<file path="src/rtl/buton_debounce_pkg.sv">
// Shared types and constants for the push-button conditioning path.
package buton_debounce_pkg;

  typedef enum logic [1:0] {
    IDLE         = 2'd0,
    PRESS_WAIT   = 2'd1,
    PRESSED      = 2'd2,
    RELEASE_WAIT = 2'd3
  } deb_state_t;

  // System clock frequency, shared with the traffic-light clock divider.
  localparam int CLK_FREQ_HZ = 12000000;

endpackage

</file>
<file path="src/rtl/buton_debounce_sync_2ff.sv">
// Generic two-flop synchroniser for asynchronous pad inputs.
// Resets asynchronously (active-low) to RST_VAL so idle pads read inactive.
module sync_2ff #(
  parameter int               WIDTH   = 1,
  parameter logic [WIDTH-1:0] RST_VAL = '1
) (
  input  logic             clk,
  input  logic             rst,
  input  logic [WIDTH-1:0] d,
  output logic [WIDTH-1:0] q
);

  logic [WIDTH-1:0] r_meta;
  logic [WIDTH-1:0] r_sync;

  always_ff @(posedge clk or negedge rst) begin
    if (!rst) begin
      r_meta <= RST_VAL;
      r_sync <= RST_VAL;
    end else begin
      r_meta <= d;
      r_sync <= r_meta;
    end
  end

  assign q = r_sync;

endmodule

</file>
<file path="src/rtl/buton_debounce.sv">
// Pedestrian button conditioner: sync, debounce FSM, held active-low request.
// Long-press detection is built only when LONG_PRESS_EN is defined.
module buton_debounce
  import buton_debounce_pkg::*;
#(
  parameter int DEBOUNCE_CYCLES = 240000,
  parameter int HOLD_CYCLES     = 24000000
) (
  input  logic clk,
  input  logic rst,
  input  logic buton_raw,
  input  logic ack,
  output logic buton,
  output logic press_pulse,
  output logic long_press,
  output logic pressed
);

  localparam int MAX_CYCLES = (HOLD_CYCLES > DEBOUNCE_CYCLES) ? HOLD_CYCLES : DEBOUNCE_CYCLES;
  localparam int CW         = (MAX_CYCLES > 2) ? $clog2(MAX_CYCLES) : 1;
  localparam logic [CW-1:0] C_DEB_LAST = CW'(DEBOUNCE_CYCLES - 1);

  logic       w_s;
  logic       w_press_evt;
  deb_state_t r_state;
  logic [CW-1:0] r_cnt;
  logic       r_press_pulse;
  logic       r_pressed;
  logic       r_req;

  sync_2ff #(
    .WIDTH   (1),
    .RST_VAL (1'b1)
  ) u_sync (
    .clk (clk),
    .rst (rst),
    .d   (buton_raw),
    .q   (w_s)
  );

  assign w_press_evt = (r_state == PRESS_WAIT) && !w_s && (r_cnt == C_DEB_LAST);

  always_ff @(posedge clk or negedge rst) begin
    if (!rst) begin
      r_state       <= IDLE;
      r_cnt         <= '0;
      r_press_pulse <= 1'b0;
      r_pressed     <= 1'b0;
    end else begin
      r_press_pulse <= 1'b0;
      case (r_state)
        IDLE: begin
          if (!w_s) begin
            r_state <= PRESS_WAIT;
            r_cnt   <= '0;
          end
        end
        PRESS_WAIT: begin
          if (w_s) begin
            r_state <= IDLE;
            r_cnt   <= '0;
          end else if (r_cnt == C_DEB_LAST) begin
            r_state       <= PRESSED;
            r_cnt         <= '0;
            r_press_pulse <= 1'b1;
            r_pressed     <= 1'b1;
          end else begin
            r_cnt <= r_cnt + 1'b1;
          end
        end
        PRESSED: begin
          if (w_s) begin
            r_state <= RELEASE_WAIT;
            r_cnt   <= '0;
          end
        end
        RELEASE_WAIT: begin
          if (!w_s) begin
            r_state <= PRESSED;
            r_cnt   <= '0;
          end else if (r_cnt == C_DEB_LAST) begin
            r_state   <= IDLE;
            r_cnt     <= '0;
            r_pressed <= 1'b0;
          end else begin
            r_cnt <= r_cnt + 1'b1;
          end
        end
        default: begin
          r_state <= IDLE;
          r_cnt   <= '0;
        end
      endcase
    end
  end

  // Set covers both the accept edge and the pulse cycle, so an ack coinciding
  // with press_pulse can never swallow the new press.
  always_ff @(posedge clk or negedge rst) begin
    if (!rst) begin
      r_req <= 1'b0;
    end else begin
      r_req <= w_press_evt | r_press_pulse | (r_req & ~ack);
    end
  end

`ifdef LONG_PRESS_EN
  localparam logic [CW-1:0] C_HOLD_LAST = CW'(HOLD_CYCLES - 1);

  logic          w_release_evt;
  logic [CW-1:0] r_hold_cnt;
  logic          r_long_done;
  logic          r_long_press;

  assign w_release_evt = (r_state == RELEASE_WAIT) && w_s && (r_cnt == C_DEB_LAST);

  // Counts only while settled in PRESSED; bounce time in RELEASE_WAIT is not credited.
  always_ff @(posedge clk or negedge rst) begin
    if (!rst) begin
      r_hold_cnt   <= '0;
      r_long_done  <= 1'b0;
      r_long_press <= 1'b0;
    end else begin
      r_long_press <= 1'b0;
      if (w_release_evt) begin
        r_hold_cnt  <= '0;
        r_long_done <= 1'b0;
      end else if (r_state == PRESSED) begin
        if (r_hold_cnt == C_HOLD_LAST) begin
          if (!r_long_done) begin
            r_long_press <= 1'b1;
            r_long_done  <= 1'b1;
          end
        end else begin
          r_hold_cnt <= r_hold_cnt + 1'b1;
        end
      end
    end
  end

  assign long_press = r_long_press;
`else
  assign long_press = 1'b0;
`endif

  assign buton       = ~r_req;
  assign press_pulse = r_press_pulse;
  assign pressed     = r_pressed;

endmodule

</file>
<file path="config.mk">
export PLATFORM = ihp-sg13g2
export DESIGN_NAME = buton_debounce
export DESIGN_NICKNAME = d
export VERILOG_FILES = /design/src/rtl/buton_debounce_pkg.sv /design/src/rtl/buton_debounce_sync_2ff.sv /design/src/rtl/buton_debounce.sv
export SDC_FILE = /design/constraint.sdc
export NUM_CORES = 1
export LEC_CHECK = 0
export CAP_MARGIN = 15
export CORE_UTILIZATION = 51
export CTS_BUF_LIST = sg13g2_buf_16
export CTS_CLUSTER_DIAMETER = 30
export DETAILED_ROUTE_END_ITERATION = 10
export DONT_BUFFER_PORTS = 1
export PLACE_DENSITY_LB_ADDON = 0.12
export RECOVER_POWER = 100
export SLEW_MARGIN = 20
export SYNTH_ARGS = -nofsm -noshare
export SYNTH_HDL_FRONTEND = slang
export SYNTH_SLANG_ARGS = --single-unit
</file>
<file path="constraint.sdc">
create_clock -name clk -period 1.5 [get_ports clk]
set_clock_uncertainty 0.05 [all_clocks]
set_input_delay 0 -clock clk [delete_from_list [all_inputs] [get_ports clk]]
set_output_delay 0 -clock clk [all_outputs]
set_load 0.02 [all_outputs]
</file>
==> results.sh, run 1 <==
export IMPL_place_area_sq_mm=0.00331
export IMPL_cts_buffer_depth=2
export IMPL_root_buffer="buf_16"
export IMPL_post_route_period_util=0.922
export IMPL_status="completed"
export IMPL_hold_class="reg -> reg"
export IMPL_ys_ff_latch=32
export IMPL_p_sw_frac=0.142
export IMPL_ys_warn_count=1
export IMPL_seq_area_frac_synth=0.471
export IMPL_preCtsSetupSlack_ns=0.136
export IMPL_grt_pass1_wl_um=8740
export IMPL_critPathMaxFanout=7
export IMPL_mostFrequentLayoutCells="dfrbpq_1 (32), buf_1 (22), nand3_1 (21), o21ai_1 (21), nand2_1 (19)"
export IMPL_cts_sinks=32
export IMPL_drive_gt1_frac=0.0638
export IMPL_syn_cell_area_sq_mm=0.00333
export IMPL_num_io_pins=8
export IMPL_period_minus_slack_ns=1.38
export IMPL_drv_cap=0
export IMPL_final_net_count=241
export IMPL_post_dp_hpwl_um=3680
export IMPL_worstPathArrival_ns=1.36
export IMPL_worstSetupPathType="reg -> reg"
export IMPL_irDropWorstVdd_mv=3.48
export IMPL_clkPwrFrac=0.486
export IMPL_syn_nets=214
export IMPL_crit_required_ns=1.47
export IMPL_setup_tns_ns=0
export IMPL_synth_main_ff_cell="dfrbpq_1"
export IMPL_grt_start_max_net_pins=33
export IMPL_postCtsSetupRepairBufs=0
export IMPL_final_hold_viol_count=0
export IMPL_cp_slowest_cell="or3_1"
export IMPL_regArea_sq_mm=0.00157
export IMPL_wl_per_cell_um=22.1
export IMPL_drv_fanout=0
export IMPL_grt_pass1_vias=1529
export IMPL_multi_input_area_sq_mm=0.00152
export IMPL_fp_dieArea_sq_mm=0.0134
export IMPL_htree_num_levels=3
export IMPL_slew_headroom=0.882
export IMPL_design_area_sq_mm=0.00379
export IMPL_start_util=0.524
export IMPL_syn_to_final_growth_pct=13.8
export IMPL_grt_util_all_layers=0.0571
export IMPL_power_density_mw_per_mm2=630
export IMPL_tap_cells=0
export IMPL_cp_buffers_inverters=1
export IMPL_avgSynthCellArea_sq_um=15.9
export IMPL_firstDrtPassIters=4
export IMPL_seq_power_share=0.489
export IMPL_setup_viol=0
export IMPL_antenna_found_initial=0
export IMPL_wl_um=5200
export IMPL_io_buffers=0
export IMPL_cts_buffers=9
export IMPL_postRouteAntennaNets=0
export IMPL_clkLatencyLatePin_ns=0.16
export IMPL_core_area_sq_mm=0.00636
export IMPL_vias=1527
export IMPL_netlist_instances=210
export IMPL_clkTransAtPathRegs_ns=0.02
export IMPL_fillers=342
export IMPL_max_freq_ghz=0.723
export IMPL_rows=21
export IMPL_leakagePower_nw=183
export IMPL_combPwrFrac=0.025
export IMPL_cts_tree="built"
export IMPL_cp_start_kind="flop"
export IMPL_p_sw_uw=339
export IMPL_die_h_um=116
export IMPL_p_int_mw=2.05
export IMPL_fin_ws_ns=0.117
export IMPL_endpoint_kind="flop"
export IMPL_whs_ns=0.139
export IMPL_grt_overflow=0
export IMPL_totalPowerFinal_mw=2.39
export IMPL_drc=0
export IMPL_cpLargestDelayFamily="simple AND/OR/NAND/NOR gates"
export IMPL_first_iter_violations=73
export IMPL_synth_cell_type_count=32
export IMPL_diodes=0
export IMPL_die_w_um=116
export IMPL_cp_cell_sequence="nand4_1 > buf_1 > or3_1 > nor4_2 > mux2_1 > o21ai_1"
export IMPL_gp_congestion=0.470
export IMPL_slew_violations=0
export IMPL_worst_pin_slew_ns=0.297
export IMPL_vias_per_cell=6.50
export IMPL_mostFrequentLayoutCell="dfrbpq_1"
export IMPL_cpPeakStageDelay_ns=0.27
export IMPL_rsz0062_at_grt="no"
cell usage after synthesis (2+ instances only):
library cell,number,share of area
a21oi_1,10,0.027
buf_4,4,0.017
inv_1,14,0.023
xor2_1,2,0.0087
nor3_2,2,0.0098
xnor2_1,3,0.013
a21o_1,6,0.023
and3_1,2,0.0076
buf_1,2,0.0044
and2_1,7,0.019
buf_8,3,0.021
nand2_1,19,0.041
dfrbpq_1,32,0.47
nor2_1,13,0.028
nor4_2,3,0.020
nand2b_1,5,0.014
mux2_1,3,0.016
nor4_1,5,0.016
o21ai_1,21,0.057
a22oi_1,7,0.023
nand3b_1,2,0.0076
or2_1,3,0.0082
nand3_1,21,0.057
or3_1,2,0.0076
nand4_1,6,0.020
nor3_1,7,0.019
worst paths after layout:
check                                             start                    end  slack, ns  depth (start not counted)
worst max-delay path               r_cnt[1]$_DFFE_PN0P_  r_cnt[23]$_DFFE_PN0P_       0.12                          6
worst min-delay path            u_sync.r_meta$_DFF_PN1_     u_sync.q$_DFF_PN1_       0.14                          0
worst max register to register     r_cnt[1]$_DFFE_PN0P_  r_cnt[23]$_DFFE_PN0P_       0.12                          6
worst min register to register  u_sync.r_meta$_DFF_PN1_     u_sync.q$_DFF_PN1_       0.14                          0
max in group asynchronous                           rst        r_req$_DFF_PN0_       0.56                          3
min in group asynchronous                           rst  r_cnt[13]$_DFFE_PN0P_       0.51                          2
metrics by stage:
step,cells,util
5_1_grt,235,0.596
3_3_place_gp,218,0.521
4_1_cts,230,0.593
6_report,235,0.596
3_5_place_dp,218,0.521
2_1_floorplan,210,-
worst register-to-register path: stages, from the launching register on:
cell	delay, ns
dfrbpq_1	0.24
nand4_1	0.13
buf_1	0.15
or3_1	0.27
nor4_2	0.19
mux2_1	0.19
o21ai_1	0.03
routing by layer:
metal,vias up,GRT usage,wire length (um)
Metal5,-,0,0
Metal4,0,0,83
Metal3,21,0.0896,2320
Metal2,688,0.146,2790
Metal1,818,-,-
state kept, by name (all words and copies together), names as in the netlist:
name           flops
press_pulse        1
pressed            1
r_cnt             25
r_req              1
r_state            2
u_sync.q           1
u_sync.r_meta      1
timing repair:
action                     4_1_cts  5_1_grt
hold endpoints to repair        34        0
hold buffers                     3        0
setup endpoints to repair        0        0
gates resized for setup          0        0
cells by family after synthesis:
group | Yosys count | synth area share
AO/OA/AOI/OAI | 44 | 0.130
XOR/XNOR | 5 | 0.0218
buffers and inverters | 23 | 0.0659
flip-flops | 32 | 0.471
multiplexers | 3 | 0.0163
other | 1 | 0.00218
AND/OR/NAND/NOR | 102 | 0.293
power by group through the flow:
| stage | Combinational, mW | Clock, mW | Sequential, mW |
|---|---|---|---|
| floorplan | 0.0359 | 0 | 1.18 |
| finish | 0.0587 | 1.16 | 1.17 |
| global route | 0.0663 | 1.22 | 1.17 |
| detailed placement | 0.0406 | 0 | 1.18 |
| global placement | 0.0402 | 0 | 1.18 |
| CTS | 0.0565 | 1.18 | 1.17 |
layout make-up:
| type | instances | area share |
|---|---|---|
| Sequential cell | 32 | 0.413 |
| Tie cell | 1 | 0.00191 |
| Clock buffer | 9 | 0.108 |
| Timing Repair Buffer | 25 | 0.0550 |
| Inverter | 14 | 0.0201 |
| Multi-Input combinational cell | 154 | 0.402 |
No activity file was read; power rests on OpenSTA's default activity.
==> run 2, diff against run 1 <==
--- a/config.mk
+++ b/config.mk
@@ -5,12 +5,14 @@
 export SDC_FILE = /design/constraint.sdc
 export NUM_CORES = 1
 export LEC_CHECK = 0
+export ABC_AREA = 1
 export CAP_MARGIN = 15
 export CORE_UTILIZATION = 51
 export CTS_BUF_LIST = sg13g2_buf_16
 export CTS_CLUSTER_DIAMETER = 30
 export DETAILED_ROUTE_END_ITERATION = 10
 export DONT_BUFFER_PORTS = 1
+export GPL_ROUTABILITY_DRIVEN = 0
 export PLACE_DENSITY_LB_ADDON = 0.12
 export RECOVER_POWER = 100
 export SLEW_MARGIN = 20
==> results.sh, run 2 <==
export IMPL_status="completed"
export IMPL_irDropWorstVdd_mv=4.05
export IMPL_leakagePower_nw=140
export IMPL_seq_power_share=0.491
export IMPL_critPathMaxFanout=3
export IMPL_max_freq_ghz=0.675
export IMPL_htree_num_levels=3
export IMPL_tap_cells=0
export IMPL_yosys_top_cells_area="dfrbpq_1 (55%), nand2_1 (7.1%), inv_1 (6.1%), nor2_1 (6.1%), o21ai_1 (4.1%)"
export IMPL_wl_um=4860
export IMPL_p_int_mw=2.08
export IMPL_drv_cap=0
export IMPL_post_dp_hpwl_um=3180
export IMPL_synth_cell_type_count=25
export IMPL_grt_start_max_net_pins=33
export IMPL_regArea_sq_mm=0.00157
export IMPL_drc=0
export IMPL_mostFrequentLayoutCell="inv_1"
export IMPL_synth_main_ff_cell="dfrbpq_1"
export IMPL_root_buffer="buf_16"
export IMPL_num_io_pins=8
export IMPL_yosys_area_top_type="dfrbpq_1"
export IMPL_final_core_util=0.661
export IMPL_period_minus_slack_ns=1.48
export IMPL_preCtsSetupSlack_ns=0.00145
export IMPL_grt_pass1_vias=1334
export IMPL_mostFrequentLayoutCells="inv_1 (31), dfrbpq_1 (30), nand2_1 (25)"
export IMPL_worstSetupPathType="reg -> reg"
export IMPL_worstPathArrival_ns=1.47
export IMPL_crit_required_ns=1.49
export IMPL_grt_pass1_wl_um=7850
export IMPL_start_util=0.534
export IMPL_grt_util_metal4=0
export IMPL_cpPeakStageDelay_ns=0.18
export IMPL_grt_overflow=0
export IMPL_final_hold_viol_count=0
export IMPL_cp_cell_sequence="nand2_2 > nor3_2 > nand4_1 > buf_2 > nor3_2 > nand3_1 > nor3_2 > nand2_2 > inv_2 > nand2_2 > nand2_2 > nor2_2"
export IMPL_diodes=0
export IMPL_p_sw_frac=0.146
export IMPL_rsz0062_at_grt="yes"
export IMPL_postRouteAntennaNets=0
export IMPL_vias_per_cell=6.16
export IMPL_wl_per_cell_um=22.0
export IMPL_drv_fanout=0
export IMPL_path_common_cell="nand2_2"
export IMPL_fin_ws_ns=0.0195
export IMPL_vias=1362
export IMPL_worst_pin_slew_ns=0.349
export IMPL_final_net_count=227
export IMPL_avgSynthCellArea_sq_um=15.3
export IMPL_worst_r2r_setup_slack_ns=0.02
export IMPL_synth_top_area_share=0.550
export IMPL_whs_ns=0.148
export IMPL_drt_metal2_wl_um=2640
export IMPL_die_h_um=110
export IMPL_cp_start_kind="flop"
export IMPL_p_sw_uw=356
export IMPL_syn_nets=191
export IMPL_setup_viol=0
export IMPL_multi_input_area_sq_mm=0.00112
export IMPL_use_metal3=0.0935
export IMPL_die_w_um=110
export IMPL_netlist_instances=187
export IMPL_endpoint_kind="flop"
export IMPL_drive_gt1_frac=0.149
export IMPL_cts_buffers=9
export IMPL_syn_cell_area_sq_mm=0.00285
export IMPL_rows=19
export IMPL_grt_util_all_layers=0.0592
export IMPL_busiest_layer="Metal2"
export IMPL_power_density_mw_per_mm2=690
export IMPL_cts_sinks=32
export IMPL_totalPowerFinal_mw=2.44
export IMPL_reg_largest_list="r_cnt: 25 flops, r_state: 2 flops"
export IMPL_largest_reg_flops=25
export IMPL_hold_class="reg -> reg"
export IMPL_slew_headroom=0.861
export IMPL_first_iter_violations=98
export IMPL_clkPwrFrac=0.476
export IMPL_ys_warn_count=1
export IMPL_cp_slowest_cell="dfrbpq_2"
export IMPL_cts_tree="built"
export IMPL_syn_to_final_growth_pct=23.8
export IMPL_fp_dieArea_sq_mm=0.0121
export IMPL_largest_register="r_cnt"
export IMPL_clkTransAtPathRegs_ns=0.02
export IMPL_antenna_found_initial=0
export IMPL_combPwrFrac=0.033
export IMPL_firstDrtPassIters=4
export IMPL_cts_buffer_depth=2
export IMPL_io_buffers=0
export IMPL_wl_metal3_um=2140
export IMPL_route_metal4_wl_um=82
export IMPL_ys_ff_latch=32
export IMPL_use_metal2=0.151
export IMPL_core_area_sq_mm=0.00534
export IMPL_fillers=252
export IMPL_slew_violations=0
export IMPL_post_route_period_util=0.987
export IMPL_synth_common_cells="dfrbpq_1 (32), inv_1 (32), nand2_1 (28)"
export IMPL_seq_area_frac_synth=0.550
export IMPL_clkLatencyLatePin_ns=0.16
-- run 2: final timing paths --
check,to,depth (start not counted),startpoint
worst min register to register,u_sync.q$_DFF_PN1_,0,u_sync.r_meta$_DFF_PN1_
max in group asynchronous,r_cnt[19]$_DFFE_PN0P_,4,rst
worst min-delay path,u_sync.q$_DFF_PN1_,0,u_sync.r_meta$_DFF_PN1_
worst max-delay path,r_cnt[17]$_DFFE_PN0P_,12,r_cnt[0]$_DFFE_PN0P_
worst max register to register,r_cnt[17]$_DFFE_PN0P_,12,r_cnt[0]$_DFFE_PN0P_
min in group asynchronous,r_cnt[5]$_DFFE_PN0P_,2,rst
-- run 2: stage by stage --
| stage | std cells | instance area (sq um) | setup TNS [ns] |
|---|---|---|---|
| after floorplan | 187 | 2850 | 0 |
| after global placement | 197 | 2920 | 0 |
| after detailed placement | 197 | 2920 | 0 |
| after CTS | 212 | 3410 | 0 |
| after global routing | 221 | 3530 | -0.940 |
| final | 221 | 3530 | 0 |
-- run 2: critical path: cells and delay by family (launching register included) --
kind,cells,cell delay [ns]
buf+inv,2,0.16
flops,1,0.18
simple gates,10,0.96
-- run 2: cells by family after synthesis --
family / synth area share
compound gates: 0.0820
xor+xnor: 0.0102
buf+inv: 0.0662
flops: 0.550
other cells: 0.00254
simple gates: 0.289
-- run 2: layer usage --
layer,part of all wire,vias up
Metal2,0.54,634
Metal5,0,-
Metal4,0.017,0
Metal1,-,707
Metal3,0.44,21
-- run 2: what timing repair did --
action | CTS | global route
setup buffers | 3 | 4
endpoints found under the hold margin | 34 | 0
gates resized for setup | 0 | 12
hold buffers | 3 | 0
pin swaps | 2 | 10
setup endpoints to repair | 8 | 13
cloned | 0 | 0
-- run 2: final cells by class --
| cell class | instances | share of cell area |
|---|---|---|
| timing repair buffer | 26 | 0.0683 |
| sequential | 32 | 0.445 |
| inverter | 33 | 0.0519 |
| clock buffer | 9 | 0.116 |
| multi-input combinational | 120 | 0.317 |
| tie | 1 | 0.00206 |
-- run 2: power groups by stage --
| stage | sequential (mW) | combinational, mW | clock (mW) |
|---|---|---|---|
| after floorplan | 1.20 | 0.0434 | 0 |
| after global placement | 1.20 | 0.0589 | 0 |
| after detailed placement | 1.20 | 0.0603 | 0 |
| after CTS | 1.19 | 0.0765 | 1.18 |
| after global routing | 1.20 | 0.0899 | 1.21 |
| final | 1.20 | 0.0812 | 1.16 |
==> run 3, diff against run 2 <==
--- a/config.mk
+++ b/config.mk
@@ -7,7 +7,9 @@
 export LEC_CHECK = 0
 export ABC_AREA = 1
 export CAP_MARGIN = 15
-export CORE_UTILIZATION = 51
+export CELL_PAD_IN_SITES_DETAIL_PLACEMENT = 0
+export CELL_PAD_IN_SITES_GLOBAL_PLACEMENT = 2
+export CORE_UTILIZATION = 37
 export CTS_BUF_LIST = sg13g2_buf_16
 export CTS_CLUSTER_DIAMETER = 30
 export DETAILED_ROUTE_END_ITERATION = 10
==> constraint.sdc (replaced) <==
create_clock -name clk -period 1.3 [get_ports clk]
set_clock_uncertainty 0.05 [all_clocks]
set_input_delay 0 -clock clk [delete_from_list [all_inputs] [get_ports clk]]
set_output_delay 0 -clock clk [all_outputs]
set_load 0.02 [all_outputs]
==> results.sh, run 3 (synthesis gave the netlist of run 2 again) <==
export IMPL_postRouteAntennaNets=0
export IMPL_rsz0062_at_grt="yes"
export IMPL_first_iter_violations=47
export IMPL_largest_reg_flops=25
export IMPL_violations="setup timing"
export IMPL_grt_start_max_net_pins=33
export IMPL_die_h_um=123
export IMPL_post_dp_hpwl_um=3730
export IMPL_htree_num_levels=3
export IMPL_leakagePower_nw=237
export IMPL_slew_headroom=0.899
export IMPL_syn_to_final_growth_pct=35.3
export IMPL_period_minus_slack_ns=1.39
export IMPL_crit_required_ns=1.28
export IMPL_start_util=0.393
export IMPL_max_freq_ghz=0.718
export IMPL_root_buffer="buf_16"
export IMPL_mostFrequentLayoutCell="buf_1"
export IMPL_clkPwrFrac=0.476
export IMPL_p_sw_uw=433
export IMPL_slew_violations=0
export IMPL_drive_gt1_frac=0.236
export IMPL_fin_ws_ns=-0.0931
export IMPL_antenna_found_initial=0
export IMPL_diodes=0
export IMPL_grt_util_all_layers=0.0512
export IMPL_endpoint_kind="flop"
export IMPL_reg_largest_list="r_cnt: 25 flops, r_state: 2 flops"
export IMPL_wl_per_cell_um=21.2
export IMPL_cp_start_kind="flop"
export IMPL_hold_class="reg -> reg"
export IMPL_mostFrequentLayoutCells="buf_1 (45), dfrbpq_1 (30), inv_1 (28)"
export IMPL_worst_pin_slew_ns=0.253
export IMPL_num_io_pins=8
export IMPL_grt_overflow=0
export IMPL_seq_power_share=0.485
export IMPL_drv_fanout=0
export IMPL_totalPowerFinal_mw=2.85
export IMPL_drc=0
export IMPL_vias_per_cell=5.50
export IMPL_tap_cells=0
export IMPL_p_int_mw=2.41
export IMPL_cts_tree="built"
export IMPL_cts_sinks=32
export IMPL_critPathMaxFanout=3
export IMPL_largest_register="r_cnt"
export IMPL_p_sw_frac=0.152
export IMPL_wl_um=5380
export IMPL_status="finished with violations"
export IMPL_core_area_sq_mm=0.00726
export IMPL_die_w_um=123
export IMPL_power_density_mw_per_mm2=737
export IMPL_final_net_count=260
export IMPL_post_route_period_util=1.07
export IMPL_preCtsSetupSlack_ns=-0.0881
export IMPL_firstDrtPassIters=4
export IMPL_grt_pass1_wl_um=8650
export IMPL_clkTransAtPathRegs_ns=0.02
export IMPL_setup_viol=14
export IMPL_fp_dieArea_sq_mm=0.0151
export IMPL_rows=22
export IMPL_worst_r2r_setup_slack_ns=-0.09
export IMPL_cts_buffer_depth=2
export IMPL_final_hold_viol_count=0
export IMPL_vias=1396
export IMPL_drv_cap=0
export IMPL_irDropWorstVdd_mv=7.70
export IMPL_cts_buffers=9
export IMPL_worstPathArrival_ns=1.37
export IMPL_grt_pass1_vias=1486
export IMPL_clkLatencyLatePin_ns=0.16
export IMPL_io_buffers=0
export IMPL_combPwrFrac=0.039
export IMPL_worstSetupPathType="reg -> reg"
run 3: final timing paths:
kind / startpoint / end / cells past startpoint
max reg2reg: r_cnt[1]$_DFFE_PN0P_ / r_cnt[10]$_DFFE_PN0P_ / 13
max in group asynchronous: rst / r_cnt[6]$_DFFE_PN0P_ / 4
min in group asynchronous: rst / u_sync.q$_DFF_PN1_ / 2
min reg2reg: u_sync.r_meta$_DFF_PN1_ / u_sync.q$_DFF_PN1_ / 0
max: r_cnt[1]$_DFFE_PN0P_ / r_cnt[10]$_DFFE_PN0P_ / 13
min: u_sync.r_meta$_DFF_PN1_ / u_sync.q$_DFF_PN1_ / 0
run 3: power by group through the flow:
stage	Combinational (mW)	Clock, mW	Sequential, mW
4_1_cts	0.104	1.38	1.38
3_5_place_dp	0.0813	0	1.39
5_1_grt	0.126	1.42	1.38
3_3_place_gp	0.0823	0	1.38
2_1_floorplan	0.0500	0	1.38
6_report	0.111	1.36	1.38
run 3: per-layer routing:
metal | GRT usage | vias up | wire length, um
Metal5 | 0 | - | 0
Metal4 | 0 | 0 | 40
Metal3 | 0.0799 | 6 | 2360
Metal2 | 0.131 | 622 | 2980
Metal1 | - | 768 | -
run 3: area by class of cell:
| class | count | area (sq um) |
|---|---|---|
| clock buffer | 9 | 408 |
| multi-input combinational | 120 | 1190 |
| tie | 1 | 7.26 |
| timing repair buffer | 59 | 486 |
| sequential | 32 | 1570 |
| inverter | 33 | 200 |
| fill | 419 | 3410 |
run 3: timing repair:
action | CTS | global route
pin swaps | 7 | 12
endpoints found under the hold margin | 34 | 0
gates resized for setup | 7 | 27
hold buffers | 3 | 0
endpoints found under the setup margin | 15 | 22
setup buffers | 14 | 5
run 3: worst max-delay path, cell delays in order, from the launching register on:
cell	delay, ns
dfrbpq_2	0.18
nand2_2	0.06
nor3_2	0.09
nand4_1	0.10
buf_2	0.11
nor3_2	0.10
buf_1	0.10
buf_2	0.07
buf_1	0.06
buf_1	0.06
buf_1	0.06
buf_1	0.06
o21ai_1	0.07
o21ai_1	0.08
run 3: stage by stage:
| step | TNS [ns] | util | instances | instance area (sq um) | hold WS, ns |
|---|---|---|---|---|---|
| floorplan | -0.400 | - | 187 | 2860 | 0.000838 |
| global placement | -0.104 | 0.434 | 225 | 3150 | 0.00265 |
| detailed placement | -0.564 | 0.434 | 225 | 3150 | 0.00391 |
| CTS | -0.573 | 0.514 | 251 | 3730 | 0.146 |
| global route | -2.77 | 0.531 | 254 | 3860 | 0.154 |
| finish | -0.579 | 0.531 | 254 | 3860 | 0.143 |
